==> src/rtl/snake_pkg.sv <==
// rtl/snake_pkg.sv - shared direction/state types, geometry defaults and reverse-direction helper
package snake_pkg;

  typedef enum logic [1:0] {
    UP    = 2'b00,
    RIGHT = 2'b01,
    DOWN  = 2'b10,
    LEFT  = 2'b11
  } dir_t;

  typedef enum logic [1:0] {
    IDLE  = 2'b00,
    RUN   = 2'b01,
    PAUSE = 2'b10,
    OVER  = 2'b11
  } state_t;

  localparam int DEF_COORD_W   = 10;
  localparam int DEF_GRID_STEP = 10;
  localparam int DEF_SCREEN_W  = 640;
  localparam int DEF_SCREEN_H  = 480;
  localparam int DEF_MAX_LEN   = 16;
  localparam int DEF_INIT_LEN  = 4;
  localparam int DEF_INIT_X    = 40;
  localparam int DEF_INIT_Y    = 240;

  // Opposite heading: flipping the top code bit swaps UP/DOWN and RIGHT/LEFT
  function automatic dir_t reverse_dir(input dir_t d);
    return dir_t'({~d[1], d[0]});
  endfunction

endpackage

==> src/rtl/snake_hit_scan.sv <==
// rtl/snake_hit_scan.sv - per-segment box comparators: registered pixel hit and combinational probe hit
module snake_hit_scan #(
  parameter int COORD_W   = 10,
  parameter int GRID_STEP = 10,
  parameter int MAX_LEN   = 16,
  parameter int LEN_W     = 5
) (
  input  logic                       clk,
  input  logic                       rst_n,
  input  logic [MAX_LEN*COORD_W-1:0] seg_x_i,
  input  logic [MAX_LEN*COORD_W-1:0] seg_y_i,
  input  logic [COORD_W-1:0]         pix_x_i,
  input  logic [COORD_W-1:0]         pix_y_i,
  input  logic [LEN_W-1:0]           pix_cnt_i,
  input  logic [COORD_W-1:0]         probe_x_i,
  input  logic [COORD_W-1:0]         probe_y_i,
  input  logic [LEN_W-1:0]           probe_cnt_i,
  output logic                       pix_hit_o,
  output logic                       probe_hit_o
);

  localparam int EW = COORD_W + 1;

  logic pix_hit_d;
  logic pix_hit_q;

  // Point (px,py) lies inside the GRID_STEP square whose origin is (sx,sy)
  function automatic logic in_box(input logic [COORD_W-1:0] px, input logic [COORD_W-1:0] py,
                                  input logic [COORD_W-1:0] sx, input logic [COORD_W-1:0] sy);
    logic [COORD_W:0] ex;
    logic [COORD_W:0] ey;
    ex = {1'b0, sx} + EW'(GRID_STEP);
    ey = {1'b0, sy} + EW'(GRID_STEP);
    return (px >= sx) && ({1'b0, px} < ex) && (py >= sy) && ({1'b0, py} < ey);
  endfunction

  // Compare both query points against every slot below its own active count
  always_comb begin
    pix_hit_d   = 1'b0;
    probe_hit_o = 1'b0;
    for (int i = 0; i < MAX_LEN; i++) begin
      if ((LEN_W'(i) < pix_cnt_i) &&
          in_box(pix_x_i, pix_y_i, seg_x_i[i*COORD_W +: COORD_W], seg_y_i[i*COORD_W +: COORD_W]))
        pix_hit_d = 1'b1;
      if ((LEN_W'(i) < probe_cnt_i) &&
          in_box(probe_x_i, probe_y_i, seg_x_i[i*COORD_W +: COORD_W], seg_y_i[i*COORD_W +: COORD_W]))
        probe_hit_o = 1'b1;
    end
  end

  // Renderer hit is registered to give a fixed one-cycle latency
  always_ff @(posedge clk or negedge rst_n) begin
    if (!rst_n) pix_hit_q <= 1'b0;
    else        pix_hit_q <= pix_hit_d;
  end

  assign pix_hit_o = pix_hit_q;

endmodule

==> src/rtl/snake_body_engine.sv <==
// rtl/snake_body_engine.sv - snake segment engine (define SNAKE_WRAP_EN for edge wrap-around instead of wall collision)
module snake_body_engine
  import snake_pkg::*;
#(
  parameter int COORD_W   = DEF_COORD_W,
  parameter int GRID_STEP = DEF_GRID_STEP,
  parameter int SCREEN_W  = DEF_SCREEN_W,
  parameter int SCREEN_H  = DEF_SCREEN_H,
  parameter int MAX_LEN   = DEF_MAX_LEN,
  parameter int INIT_LEN  = DEF_INIT_LEN,
  parameter int INIT_X    = DEF_INIT_X,
  parameter int INIT_Y    = DEF_INIT_Y
) (
  input  logic                           clk,
  input  logic                           rst_n,
  input  logic                           tick,
  input  logic                           start,
  input  logic                           pause,
  input  logic                           dir_valid,
  input  logic [1:0]                     dir,
  input  logic [COORD_W-1:0]             food_x,
  input  logic [COORD_W-1:0]             food_y,
  input  logic [COORD_W-1:0]             pix_x,
  input  logic [COORD_W-1:0]             pix_y,
  output logic [COORD_W-1:0]             head_x,
  output logic [COORD_W-1:0]             head_y,
  output logic [COORD_W-1:0]             tail_x,
  output logic [COORD_W-1:0]             tail_y,
  output logic [$clog2(MAX_LEN+1)-1:0]   length,
  output logic                           ate,
  output logic                           game_over,
  output logic                           body_hit
);

  localparam int                 LEN_W      = $clog2(MAX_LEN + 1);
  localparam int                 SW         = COORD_W + 1;
  localparam logic signed [SW-1:0] STEP_S   = SW'(GRID_STEP);
  localparam logic signed [SW-1:0] X_MAX_S  = SW'(SCREEN_W - GRID_STEP);
  localparam logic signed [SW-1:0] Y_MAX_S  = SW'(SCREEN_H - GRID_STEP);
  localparam logic [LEN_W-1:0]   MAX_LEN_L  = LEN_W'(MAX_LEN);
  localparam logic [LEN_W-1:0]   INIT_LEN_L = LEN_W'(INIT_LEN);
  localparam logic [LEN_W-1:0]   ONE_L      = LEN_W'(1);

  state_t state_q, state_d;
  dir_t   pend_dir_q, pend_dir_d;
  dir_t   last_dir_q, last_dir_d;
  dir_t   ref_dir;

  logic [COORD_W-1:0] seg_x_q [MAX_LEN];
  logic [COORD_W-1:0] seg_y_q [MAX_LEN];
  logic [COORD_W-1:0] seg_x_d [MAX_LEN];
  logic [COORD_W-1:0] seg_y_d [MAX_LEN];
  logic [LEN_W-1:0]   len_q, len_d;
  logic               ate_q, ate_d;
  logic               over_q, over_d;

  logic [MAX_LEN*COORD_W-1:0] seg_x_flat;
  logic [MAX_LEN*COORD_W-1:0] seg_y_flat;
  logic signed [SW-1:0]       nx_s, ny_s;
  logic [COORD_W-1:0]         next_x, next_y;
  logic                       wall_hit, self_hit, grow, step, collide;
  logic [LEN_W-1:0]           self_cnt, tail_idx;

  for (genvar g = 0; g < MAX_LEN; g++) begin : g_flat
    assign seg_x_flat[g*COORD_W +: COORD_W] = seg_x_q[g];
    assign seg_y_flat[g*COORD_W +: COORD_W] = seg_y_q[g];
  end

  // Candidate head one grid step along the buffered direction; signed so edges can go negative
  always_comb begin
    nx_s = signed'({1'b0, seg_x_q[0]});
    ny_s = signed'({1'b0, seg_y_q[0]});
    case (pend_dir_q)
      UP:      ny_s = ny_s - STEP_S;
      DOWN:    ny_s = ny_s + STEP_S;
      LEFT:    nx_s = nx_s - STEP_S;
      default: nx_s = nx_s + STEP_S;
    endcase
  end

`ifdef SNAKE_WRAP_EN
  localparam logic [COORD_W-1:0] X_MAX_U = COORD_W'(SCREEN_W - GRID_STEP);
  localparam logic [COORD_W-1:0] Y_MAX_U = COORD_W'(SCREEN_H - GRID_STEP);

  assign wall_hit = 1'b0;

  // Fold a candidate that left the playfield back onto the opposite edge
  always_comb begin
    next_x = nx_s[COORD_W-1:0];
    next_y = ny_s[COORD_W-1:0];
    if (nx_s[SW-1])          next_x = X_MAX_U;
    else if (nx_s > X_MAX_S) next_x = '0;
    if (ny_s[SW-1])          next_y = Y_MAX_U;
    else if (ny_s > Y_MAX_S) next_y = '0;
  end
`else
  assign wall_hit = nx_s[SW-1] || (nx_s > X_MAX_S) || ny_s[SW-1] || (ny_s > Y_MAX_S);
  assign next_x   = nx_s[COORD_W-1:0];
  assign next_y   = ny_s[COORD_W-1:0];
`endif

  assign step     = (state_q == RUN) && tick;
  assign grow     = (next_x == food_x) && (next_y == food_y) && (len_q < MAX_LEN_L);
  // The tail vacates its cell on a plain move, so it only counts when the snake grows
  assign self_cnt = grow ? len_q : len_q - ONE_L;
  assign collide  = step && (wall_hit || self_hit);
  // A request arriving with a tick is judged against the heading that tick uses
  assign ref_dir  = step ? pend_dir_q : last_dir_q;
  assign tail_idx = len_q - ONE_L;

  snake_hit_scan #(
    .COORD_W   (COORD_W),
    .GRID_STEP (GRID_STEP),
    .MAX_LEN   (MAX_LEN),
    .LEN_W     (LEN_W)
  ) u_scan (
    .clk         (clk),
    .rst_n       (rst_n),
    .seg_x_i     (seg_x_flat),
    .seg_y_i     (seg_y_flat),
    .pix_x_i     (pix_x),
    .pix_y_i     (pix_y),
    .pix_cnt_i   (len_q),
    .probe_x_i   (next_x),
    .probe_y_i   (next_y),
    .probe_cnt_i (self_cnt),
    .pix_hit_o   (body_hit),
    .probe_hit_o (self_hit)
  );

  // Game state transitions
  always_comb begin
    state_d = state_q;
    case (state_q)
      IDLE:    if (start) state_d = RUN;
      RUN:     if (collide) state_d = OVER;
               else if (pause) state_d = PAUSE;
      PAUSE:   if (!pause) state_d = RUN;
      OVER:    if (!start) state_d = IDLE;
      default: state_d = IDLE;
    endcase
  end

  // Direction buffer, segment shift/grow, and re-initialisation whenever the game sits in IDLE
  always_comb begin
    pend_dir_d = pend_dir_q;
    last_dir_d = last_dir_q;
    seg_x_d    = seg_x_q;
    seg_y_d    = seg_y_q;
    len_d      = len_q;
    ate_d      = 1'b0;
    over_d     = over_q;

    if (dir_valid && (state_q == RUN || state_q == PAUSE) && (dir_t'(dir) != reverse_dir(ref_dir)))
      pend_dir_d = dir_t'(dir);

    if (collide) begin
      over_d = 1'b1;
    end else if (step) begin
      seg_x_d[0] = next_x;
      seg_y_d[0] = next_y;
      for (int i = 1; i < MAX_LEN; i++) begin
        seg_x_d[i] = seg_x_q[i-1];
        seg_y_d[i] = seg_y_q[i-1];
      end
      last_dir_d = pend_dir_q;
      if (grow) begin
        len_d = len_q + ONE_L;
        ate_d = 1'b1;
      end
    end

    if (state_d == IDLE) begin
      pend_dir_d = RIGHT;
      last_dir_d = RIGHT;
      len_d      = INIT_LEN_L;
      ate_d      = 1'b0;
      over_d     = 1'b0;
      for (int i = 0; i < MAX_LEN; i++) begin
        seg_x_d[i] = COORD_W'(INIT_X - i * GRID_STEP);
        seg_y_d[i] = COORD_W'(INIT_Y);
      end
    end
  end

  // State and body registers
  always_ff @(posedge clk or negedge rst_n) begin
    if (!rst_n) begin
      state_q    <= IDLE;
      pend_dir_q <= RIGHT;
      last_dir_q <= RIGHT;
      len_q      <= INIT_LEN_L;
      ate_q      <= 1'b0;
      over_q     <= 1'b0;
      for (int i = 0; i < MAX_LEN; i++) begin
        seg_x_q[i] <= COORD_W'(INIT_X - i * GRID_STEP);
        seg_y_q[i] <= COORD_W'(INIT_Y);
      end
    end else begin
      state_q    <= state_d;
      pend_dir_q <= pend_dir_d;
      last_dir_q <= last_dir_d;
      len_q      <= len_d;
      ate_q      <= ate_d;
      over_q     <= over_d;
      seg_x_q    <= seg_x_d;
      seg_y_q    <= seg_y_d;
    end
  end

  // Tail is the last active slot
  always_comb begin
    tail_x = seg_x_q[0];
    tail_y = seg_y_q[0];
    for (int i = 0; i < MAX_LEN; i++) begin
      if (tail_idx == LEN_W'(i)) begin
        tail_x = seg_x_q[i];
        tail_y = seg_y_q[i];
      end
    end
  end

  assign head_x    = seg_x_q[0];
  assign head_y    = seg_y_q[0];
  assign length    = len_q;
  assign ate       = ate_q;
  assign game_over = over_q;

endmodule
==> config.mk <==
export PLATFORM = ihp-sg13g2
export DESIGN_NAME = snake_body_engine
export DESIGN_NICKNAME = d
export VERILOG_FILES = /design/src/rtl/snake_pkg.sv /design/src/rtl/snake_hit_scan.sv /design/src/rtl/snake_body_engine.sv
export SDC_FILE = /design/constraint.sdc
export NUM_CORES = 2
export LEC_CHECK = 0
export ABC_AREA = 1
export BUFFER_PORTS_ARGS = -buffer_cell sg13g2_buf_4
export CAP_MARGIN = 0
export CORE_ASPECT_RATIO = 1.2
export CORE_MARGIN = 30
export CORE_UTILIZATION = 45
export DETAILED_ROUTE_END_ITERATION = 16
export PLACE_DENSITY_LB_ADDON = 0.2
export SYNTH_ARGS = -nofsm -noshare
export SYNTH_HDL_FRONTEND = slang
export SYNTH_HIERARCHICAL = 1
export SYNTH_SLANG_ARGS = --single-unit
==> constraint.sdc <==
create_clock -name clk -period 3.43 [get_ports clk]
set_input_delay 0 -clock clk [delete_from_list [all_inputs] [get_ports clk]]
set_output_delay 0 -clock clk [all_outputs]
set_load 0.01 [all_outputs]
After elaboration in Yosys (flattened, before gate mapping)
Index checks and enable logic that the tools add are counted.
{"block": "classes", "add_sub_neg": 38, "order_cmp": 163, "eq_ne": 24, "mux": 92, "n_bitwise": 1, "n_reduce_logical": 149}
{"cell": "2-to-1 mux 160 bit", "count": 6}
{"cell": "< comparator 10 x 11 -> 1 bit", "count": 64}
{"cell": ">= comparator 10 bit", "count": 64}
{"cell": "adder 10 x 4 -> 11 bit, second input constant", "count": 34}
{"cell": "2-to-1 mux 10 bit", "count": 30}
{"cell": "logical AND 1 bit", "count": 134}
{"cell": "< comparator 4 x 5 -> 1 bit, first input constant", "count": 16}
{"cell": "case mux 11 bit (2 select lines)", "count": 2}
{"cell": "equality test 5 x 4 -> 1 bit, second input constant", "count": 8}
{"cell": "< comparator 3 x 5 -> 1 bit, first input constant", "count": 8}
{"cell": "2-to-1 mux 1 bit", "count": 38}
{"cell": "2-to-1 mux 5 bit", "count": 5}
{"cell": "subtractor 10 x 4 -> 11 bit, second input constant", "count": 2}
{"cell": "equality test 10 bit", "count": 2}
{"cell": "equality test 5 x 3 -> 1 bit, second input constant", "count": 4}
{"cell": "< comparator 1 x 5 -> 1 bit, first input constant", "count": 4}
{"cell": "< comparator 2 x 5 -> 1 bit, first input constant", "count": 4}
{"cell": "2-to-1 mux 2 bit", "count": 10}
{"cell": "> comparator 11 x 10 -> 1 bit, second input constant", "count": 1}
{"cell": "> comparator 11 bit, second input constant", "count": 1}
{"cell": "equality test 5 x 2 -> 1 bit, second input constant", "count": 2}
{"cell": "equality test 2 bit, second input constant", "count": 4}
{"cell": "case mux 2 bit (4 select lines)", "count": 1}
{"cell": "nonzero test 2 bit", "count": 4}
{"cell": "other kinds (13)", "count": 19}
{"block": "word_totals", "regBits": 334, "input_bits": 48, "out_inout_bits": 48, "wordCells": 506}

Logic depth before layout (Yosys ltp)
{"block": "logic_depth", "ltp_word": 32, "depth_mapped": 51, "depth_no_buf": 43}

By module
The synthesis kept the hierarchy.
{"mod": "snake_hit_scan", "instances": 1, "cells_per_inst": 4906, "area_each_um2": 42207.8, "seq_area_each_um2": 49.0}
{"mod": "snake_body_engine", "instances": 1, "cells_per_inst": 2261, "area_each_um2": 31516.1, "seq_area_each_um2": 14745.6}

Worst setup path after synthesis
OpenSTA, ideal clock, no wires.
{"block": "synth_timing", "path_type": "reg2reg", "start": "register pend_dir_q[0]", "end": "register seg_x_q, in the netlist seg_x_flat[61]", "setup_ns": 0.124, "arrival_time_ns": 3.466, "required_ns": 3.306, "path_slack_ns": -0.160, "stages_incl_launch_ff": 46, "path_buffers": 11, "synth_period_minus_slack_ns": 3.590, "cell_sequence": "dfrbpq_1 -> buf_8 -> buf_4 -> buf_4 -> xor2_1 -> xnor2_1 -> nand4_1 -> a21oi_1 -> nor2b_1 -> nand2_1 -> nor2_1 -> nand2_1 -> nor2_1 -> nand2_1 -> nor3_1 -> nand3_1 -> nor2_1 -> buf_4 -> [... 10 more ...] -> nor2b_2 -> nor2_2 -> nand2_2 -> nor2_2 -> nand3_1 -> a21oi_1 -> nand2_1 -> nor2_2 -> nand3_1 -> buf_8 -> inv_4 -> buf_16 -> nor2_2 -> buf_8 -> buf_16 -> buf_16 -> nand2_2 -> o21ai_1"}
{"block": "synth_between", "word_cells_on_any_way": 185, "classes_between": "order compare (82); eq/ne (5); mux (22); reduce/logical (76)"}
{"element": "start, declared", "line": "snake_body_engine.sv:45", "text": "dir_t pend_dir_q, pend_dir_d;"}
{"element": "start signal, assigned", "line": "snake_body_engine.sv:201", "text": "pend_dir_q <= pend_dir_d;"}
{"element": "equality test 2 bit / logical NOT 2 bit (equally long branches)", "line": "snake_body_engine.sv:73", "text": "case (pend_dir_q)"}
{"element": "case mux 11 bit (2 select lines) (*)", "line": "snake_body_engine.sv:73"}
{"element": "named net ny_s[1]", "line": "snake_body_engine.sv:59", "text": "logic signed [SW-1:0] nx_s, ny_s;"}
{"element": "equality test 10 bit (*)", "line": "snake_body_engine.sv:103", "text": "assign grow = (next_x == food_x) && (next_y == food_y) && (len_q < MAX_LEN_L);"}
{"element": "logical AND 1 bit (*) (2 in series)", "line": "snake_body_engine.sv:103"}
{"element": "2-to-1 mux 5 bit (*)", "line": "snake_body_engine.sv:105", "text": "assign self_cnt = grow ? len_q : len_q - ONE_L;"}
{"element": "named net self_cnt[4]", "line": "snake_body_engine.sv:62", "text": "logic [LEN_W-1:0] self_cnt, tail_idx;"}
{"element": "< comparator 1 x 5 -> 1 bit", "line": "snake_hit_scan.sv:45", "text": "if ((LEN_W'(i) < probe_cnt_i) &&"}
{"element": "[... 17 more ...]"}
{"element": "named net self_hit", "line": "snake_body_engine.sv:61", "text": "logic wall_hit, self_hit, grow, step, collide;"}
{"element": "logical OR 1 bit (*)", "line": "snake_body_engine.sv:106", "text": "assign collide = step && (wall_hit || self_hit);"}
{"element": "logical AND 1 bit (*)", "line": "snake_body_engine.sv:106"}
{"element": "2-to-1 mux 2 bit", "line": "snake_body_engine.sv:136", "text": "RUN: if (collide) state_d = OVER;"}
{"element": "case mux 2 bit (4 select lines)", "line": "snake_body_engine.sv:134", "text": "case (state_q)"}
{"element": "logical NOT 2 bit", "line": "snake_body_engine.sv:173", "text": "if (state_d == IDLE) begin"}
{"element": "!= test 2 x 1 -> 1 bit (no line) / nonzero test 2 bit (equally long branches)"}
{"element": "AND reduction 2 bit (no line)"}
{"element": "end signal, assigned by index", "line": "snake_body_engine.sv:196", "text": "seg_x_q[i] <= COORD_W'(INIT_X - i * GRID_STEP);"}
{"element": "end signal, assigned", "line": "snake_body_engine.sv:206", "text": "seg_x_q <= seg_x_d;"}
{"element": "end, declared", "line": "snake_body_engine.sv:49", "text": "logic [COORD_W-1:0] seg_x_q [MAX_LEN];"}
The timed path passes the listed nets; every way through them passes the cells marked *.
A chain may end at the register's enable or synchronous reset.

Worst setup path after layout
{"block": "layout_timing", "start": "register pend_dir_q[0]", "end": "register seg_x_q, in the netlist seg_x_flat[67]"}
{"block": "layout_between", "elab_chain_len": 32, "word_cells_on_any_way": 185, "classes_between": "order compare (82); eq/ne (5); mux (22); reduce/logical (76)"}
{"element": "equality test 2 bit / logical NOT 2 bit (equally long branches)", "line": "snake_body_engine.sv:73"}
{"element": "OR reduction 2 bit (no line)"}
{"element": "case mux 11 bit (2 select lines)", "line": "snake_body_engine.sv:73"}
{"element": "equality test 10 bit", "line": "snake_body_engine.sv:103"}
{"element": "logical AND 1 bit (*) (2 in series)", "line": "snake_body_engine.sv:103"}
{"element": "2-to-1 mux 5 bit (*)", "line": "snake_body_engine.sv:105"}
{"element": "named net self_cnt[3]", "line": "snake_body_engine.sv:62"}
{"element": "< comparator 1 x 5 -> 1 bit", "line": "snake_hit_scan.sv:45"}
{"element": "[... 17 more ...]"}
{"element": "named net self_hit", "line": "snake_body_engine.sv:61"}
{"element": "logical OR 1 bit (*)", "line": "snake_body_engine.sv:106"}
{"element": "logical AND 1 bit (*)", "line": "snake_body_engine.sv:106"}
{"element": "2-to-1 mux 2 bit", "line": "snake_body_engine.sv:136"}
{"element": "case mux 2 bit (4 select lines)", "line": "snake_body_engine.sv:134"}
{"element": "logical NOT 2 bit", "line": "snake_body_engine.sv:173"}
{"element": "!= test 2 x 1 -> 1 bit (no line) / nonzero test 2 bit (equally long branches)"}
{"element": "AND reduction 2 bit (no line)"}
Marks and branches as above.

==> impl_results.md <==
* Outcome: finished with violations
* Violated checks: negative setup slack
* XOR/XNOR Fraction of Synth Area at roughly 3.4%
* N_taps at 0
* Drc violations at 0
* 1st-pass router iterations at 5
* Unique masters post-synth at 35
* Site Rows at roughly 120
* Yosys synthesis warning count at 4
* Post-synth top flop: dfrbpq_1
* Max Freq at about 240 MHz
* CTS buffer count at 47
* Startpoint Class: flop
* Hold EP: pend_dir_q[1]
* Clk buf depth at 3
* H-tree levels at 3
* Area leader, netlist: nand2_1
* Synth top area cells: nand2_1 (21%), dfrbpq_1 (20%), a21oi_1 (8.0%)
* Worst-path maximum fanout at 7
* Number of port buffers at a little over 90
* Crit-path slowest cell: dfrbpq_2
* Initial antenna violation count at 2
* R2r endpoint: seg_x_flat[67]
* Initial Utilization at 45.2%
* Share of cells above drive strength 1 at between 10% and 20%
* Final min period at ~4.2 ns
* Pwr Density at about 320 mW/mm²
* Final wirelength at 222 mm
* Max Slew Vio Count at 0
* Multiplexer area fraction after synthesis at 0%
* Core Area at roughly 0.16 mm²
* Req. time, crit path at ~3.6 ns
* Setup repair after global routing missed its margin: true
* Vias per cell at roughly 6.4
* N_diodes at 0
* Relative slew slack at about three quarters
* Internal reg-to-reg setup slack at -0.79 ns
* Aggregate global-route resource usage at 12.8%
* Post-synth top cells: nand2_1 (2184), inv_1 (702), nor2_1 (679)
* Worst R2R Start: pend_dir_q[0]
* Die width at about 430 µm
* Type of the worst setup path: reg2reg
* Avg Cell Area, Syn at about 10 µm²
* Largest net degree at the start of global routing at 15
* Most used cell along the critical path: nand2_1
* Least-Margin Pin Slew at about 0.59 ns
* Most common cell in the netlist: nand2_1
* Vias in the first global route at 46500
* IO Pins at 96
* Seq cells post-synth at 302
* VDD IR max at 23.9 mV
* Nets at just under 8000
* CTS tree: built
* Chip Height at 503 µm
* Placed wire-length estimate at around 180 mm
* Final Cycle Share at 123%
* Initial DRC count at ~3700
* CP Capture Type: flop
* Synth top area share at 21.5%
* Reg2reg path depth at 49
* Area grow syn2layout at 11.0%
* Fin Clk Skew at around 0.013 ns
* Clk root buf: buf_16
* CP max stage delay at approximately 0.22 ns
* Worst Path Arrival at around 4.4 ns
* Register area share after synthesis at between 20% and 30%
* Total power draw at 26.3 mW
* Post-Syn Area at 0.0737 mm²
* Worst Hold Path Cells at 6
* Main combinational cell family by area after synthesis: simple AND/OR/NAND/NOR gates
* Post-Syn Instances at 7167
* Residual overflow from global routing at 0
* Maximum capacitance violations at 0
* Area fraction in compound gates after synthesis at a little over a fifth
* Reg clk slew, reported paths at around 0.030 ns
* First-pass GRT wire length at 325 mm
* Wire per inst at 28.6 µm
* Final hold viol count at 0
* Worst-Skew Late Latency at ~0.3 ns
* Hold crit path type: in2reg
* GP Congestion at roughly 0.54
* Die area at 0.216 mm²
* Max-fanout violation count at 0
* Area share of and/or/nand/nor cells after synthesis at between 30% and 40%
* Leak Pwr at 5430 nW
* Setup violators final at 298
* Total number of vias at between 40000 and 50000
* CP Launch Point: pend_dir_q[0]
* Clk sinks at 302
* Util after Layout at between 50% and 60%
* Antenna-violating nets left at 0
* Fin worst setup slack at -0.793 ns
* Hold Startpoint: dir_valid
==> through the flow <==
stage / area (µm²) / instances / hold slack [ns] / setup slack [ns] / setup TNS (ns)
final: 81800 / 7745 / 0.0706 / -0.793 / -217.71
after global routing: 81800 / 7745 / 0.0414 / -1.06 / -294.10
after CTS: 81100 / 7720 / 0.00825 / -0.604 / -168.03
after detailed placement: 77000 / 7633 / 0.211 / -1.07 / -267.70
after global placement: 77000 / 7629 / 0.205 / -0.888 / -245.11
after floorplan: 74400 / 7254 / 0.0970 / 0.00265 / 0
==> worst max-delay path by stage <==
stage	end	slack [ns]
3_5_place_dp	seg_x_flat[77]	-1.07
2_1_floorplan	seg_x_flat[61]	0.003
6_report	seg_x_flat[67]	-0.79
5_1_grt	seg_x_flat[67]	-1.06
4_1_cts	seg_x_flat[24]	-0.60
3_3_place_gp	seg_y_flat[111]	-0.89
==> critical path: cells and delay by family (launching register included) <==
family / cells / cell delay [ns]
and+or+nand+nor: 28 / 2.17
buffers and inverters: 14 / 1.17
AOI/OAI and AO/OA: 6 / 0.39
DFF: 1 / 0.22
xor gates and xnor gates: 1 / 0.15
==> where the power goes <==
part | internal [mW] | switching, mW
clock | 2.08 | 1.25
sequential | 5.49 | 0.386
combinational | 7.34 | 9.80
==> cells by family after synthesis <==
kind of cell / Yosys count
AOI/OAI and AO/OA: 1590
and+or+nand+nor: 3681
DFF: 302
other: 1
buffers and inverters: 1418
xor gates and xnor gates: 175
==> cell type report <==
type / count / area [µm²]
fill: 10400 / 81400
sequential: 302 / 14800
inverter: 736 / 4130
timing repair buffer: 1123 / 12500
multi-input combinational: 5446 / 47500
tie: 88 / 639
clock buffer: 49 / 2220
clock inverter: 1 / 7.26
==> flip-flops by register name, summed over array words and instances (netlist names) <==
name	cells
ate	1
head_y	9
seg_y_flat	135
head_x	9
seg_x_flat	135
length	5
game_over	1
u_scan/pix_hit_o	1
state_q	2
last_dir_q	2
pend_dir_q	2
==> what timing repair did <==
action,4_1_cts,5_1_grt
hold endpoints to repair,8,0
hold buffers,5,0
pin swaps,31,35
setup endpoints to repair,298,316
gates resized for setup,202,84
setup buffers,33,32
==> layout by cell type, fill, tap and decap left out, types with 5 or more instances in the layout <==
| master | n |
|---|---|
| nand2_2 | 363 |
| dfrbpq_1 | 299 |
| o21ai_1 | 451 |
| nand4_1 | 40 |
| nor2b_2 | 9 |
| buf_2 | 110 |
| and2_1 | 8 |
| buf_16 | 95 |
| nand2_1 | 2065 |
| nor4_1 | 27 |
| inv_4 | 5 |
| dlygate4sd3_1 | 5 |
| xnor2_1 | 172 |
| nand3_1 | 263 |
| a21o_1 | 8 |
| nor2_1 | 670 |
| a21oi_1 | 643 |
| inv_2 | 32 |
| a21oi_2 | 10 |
| buf_1 | 730 |
| a22oi_1 | 447 |
| tielo | 88 |
| inv_1 | 697 |
| nand2b_1 | 90 |
| nor2_2 | 45 |
| nand3b_1 | 22 |
| nor3_1 | 16 |
| buf_4 | 153 |
| a221oi_1 | 31 |
| buf_8 | 79 |
| nor3_2 | 6 |
| nor2b_1 | 53 |
==> metal layers <==
metal	wire length [µm]	share of wire [%]	GRT usage [%]
Metal4	20900	9.4	1.07
Metal5	158	0.071	0
Metal3	96300	43	20.0
Metal2	104000	47	31.5
Power figures use the tool's default switching activity.
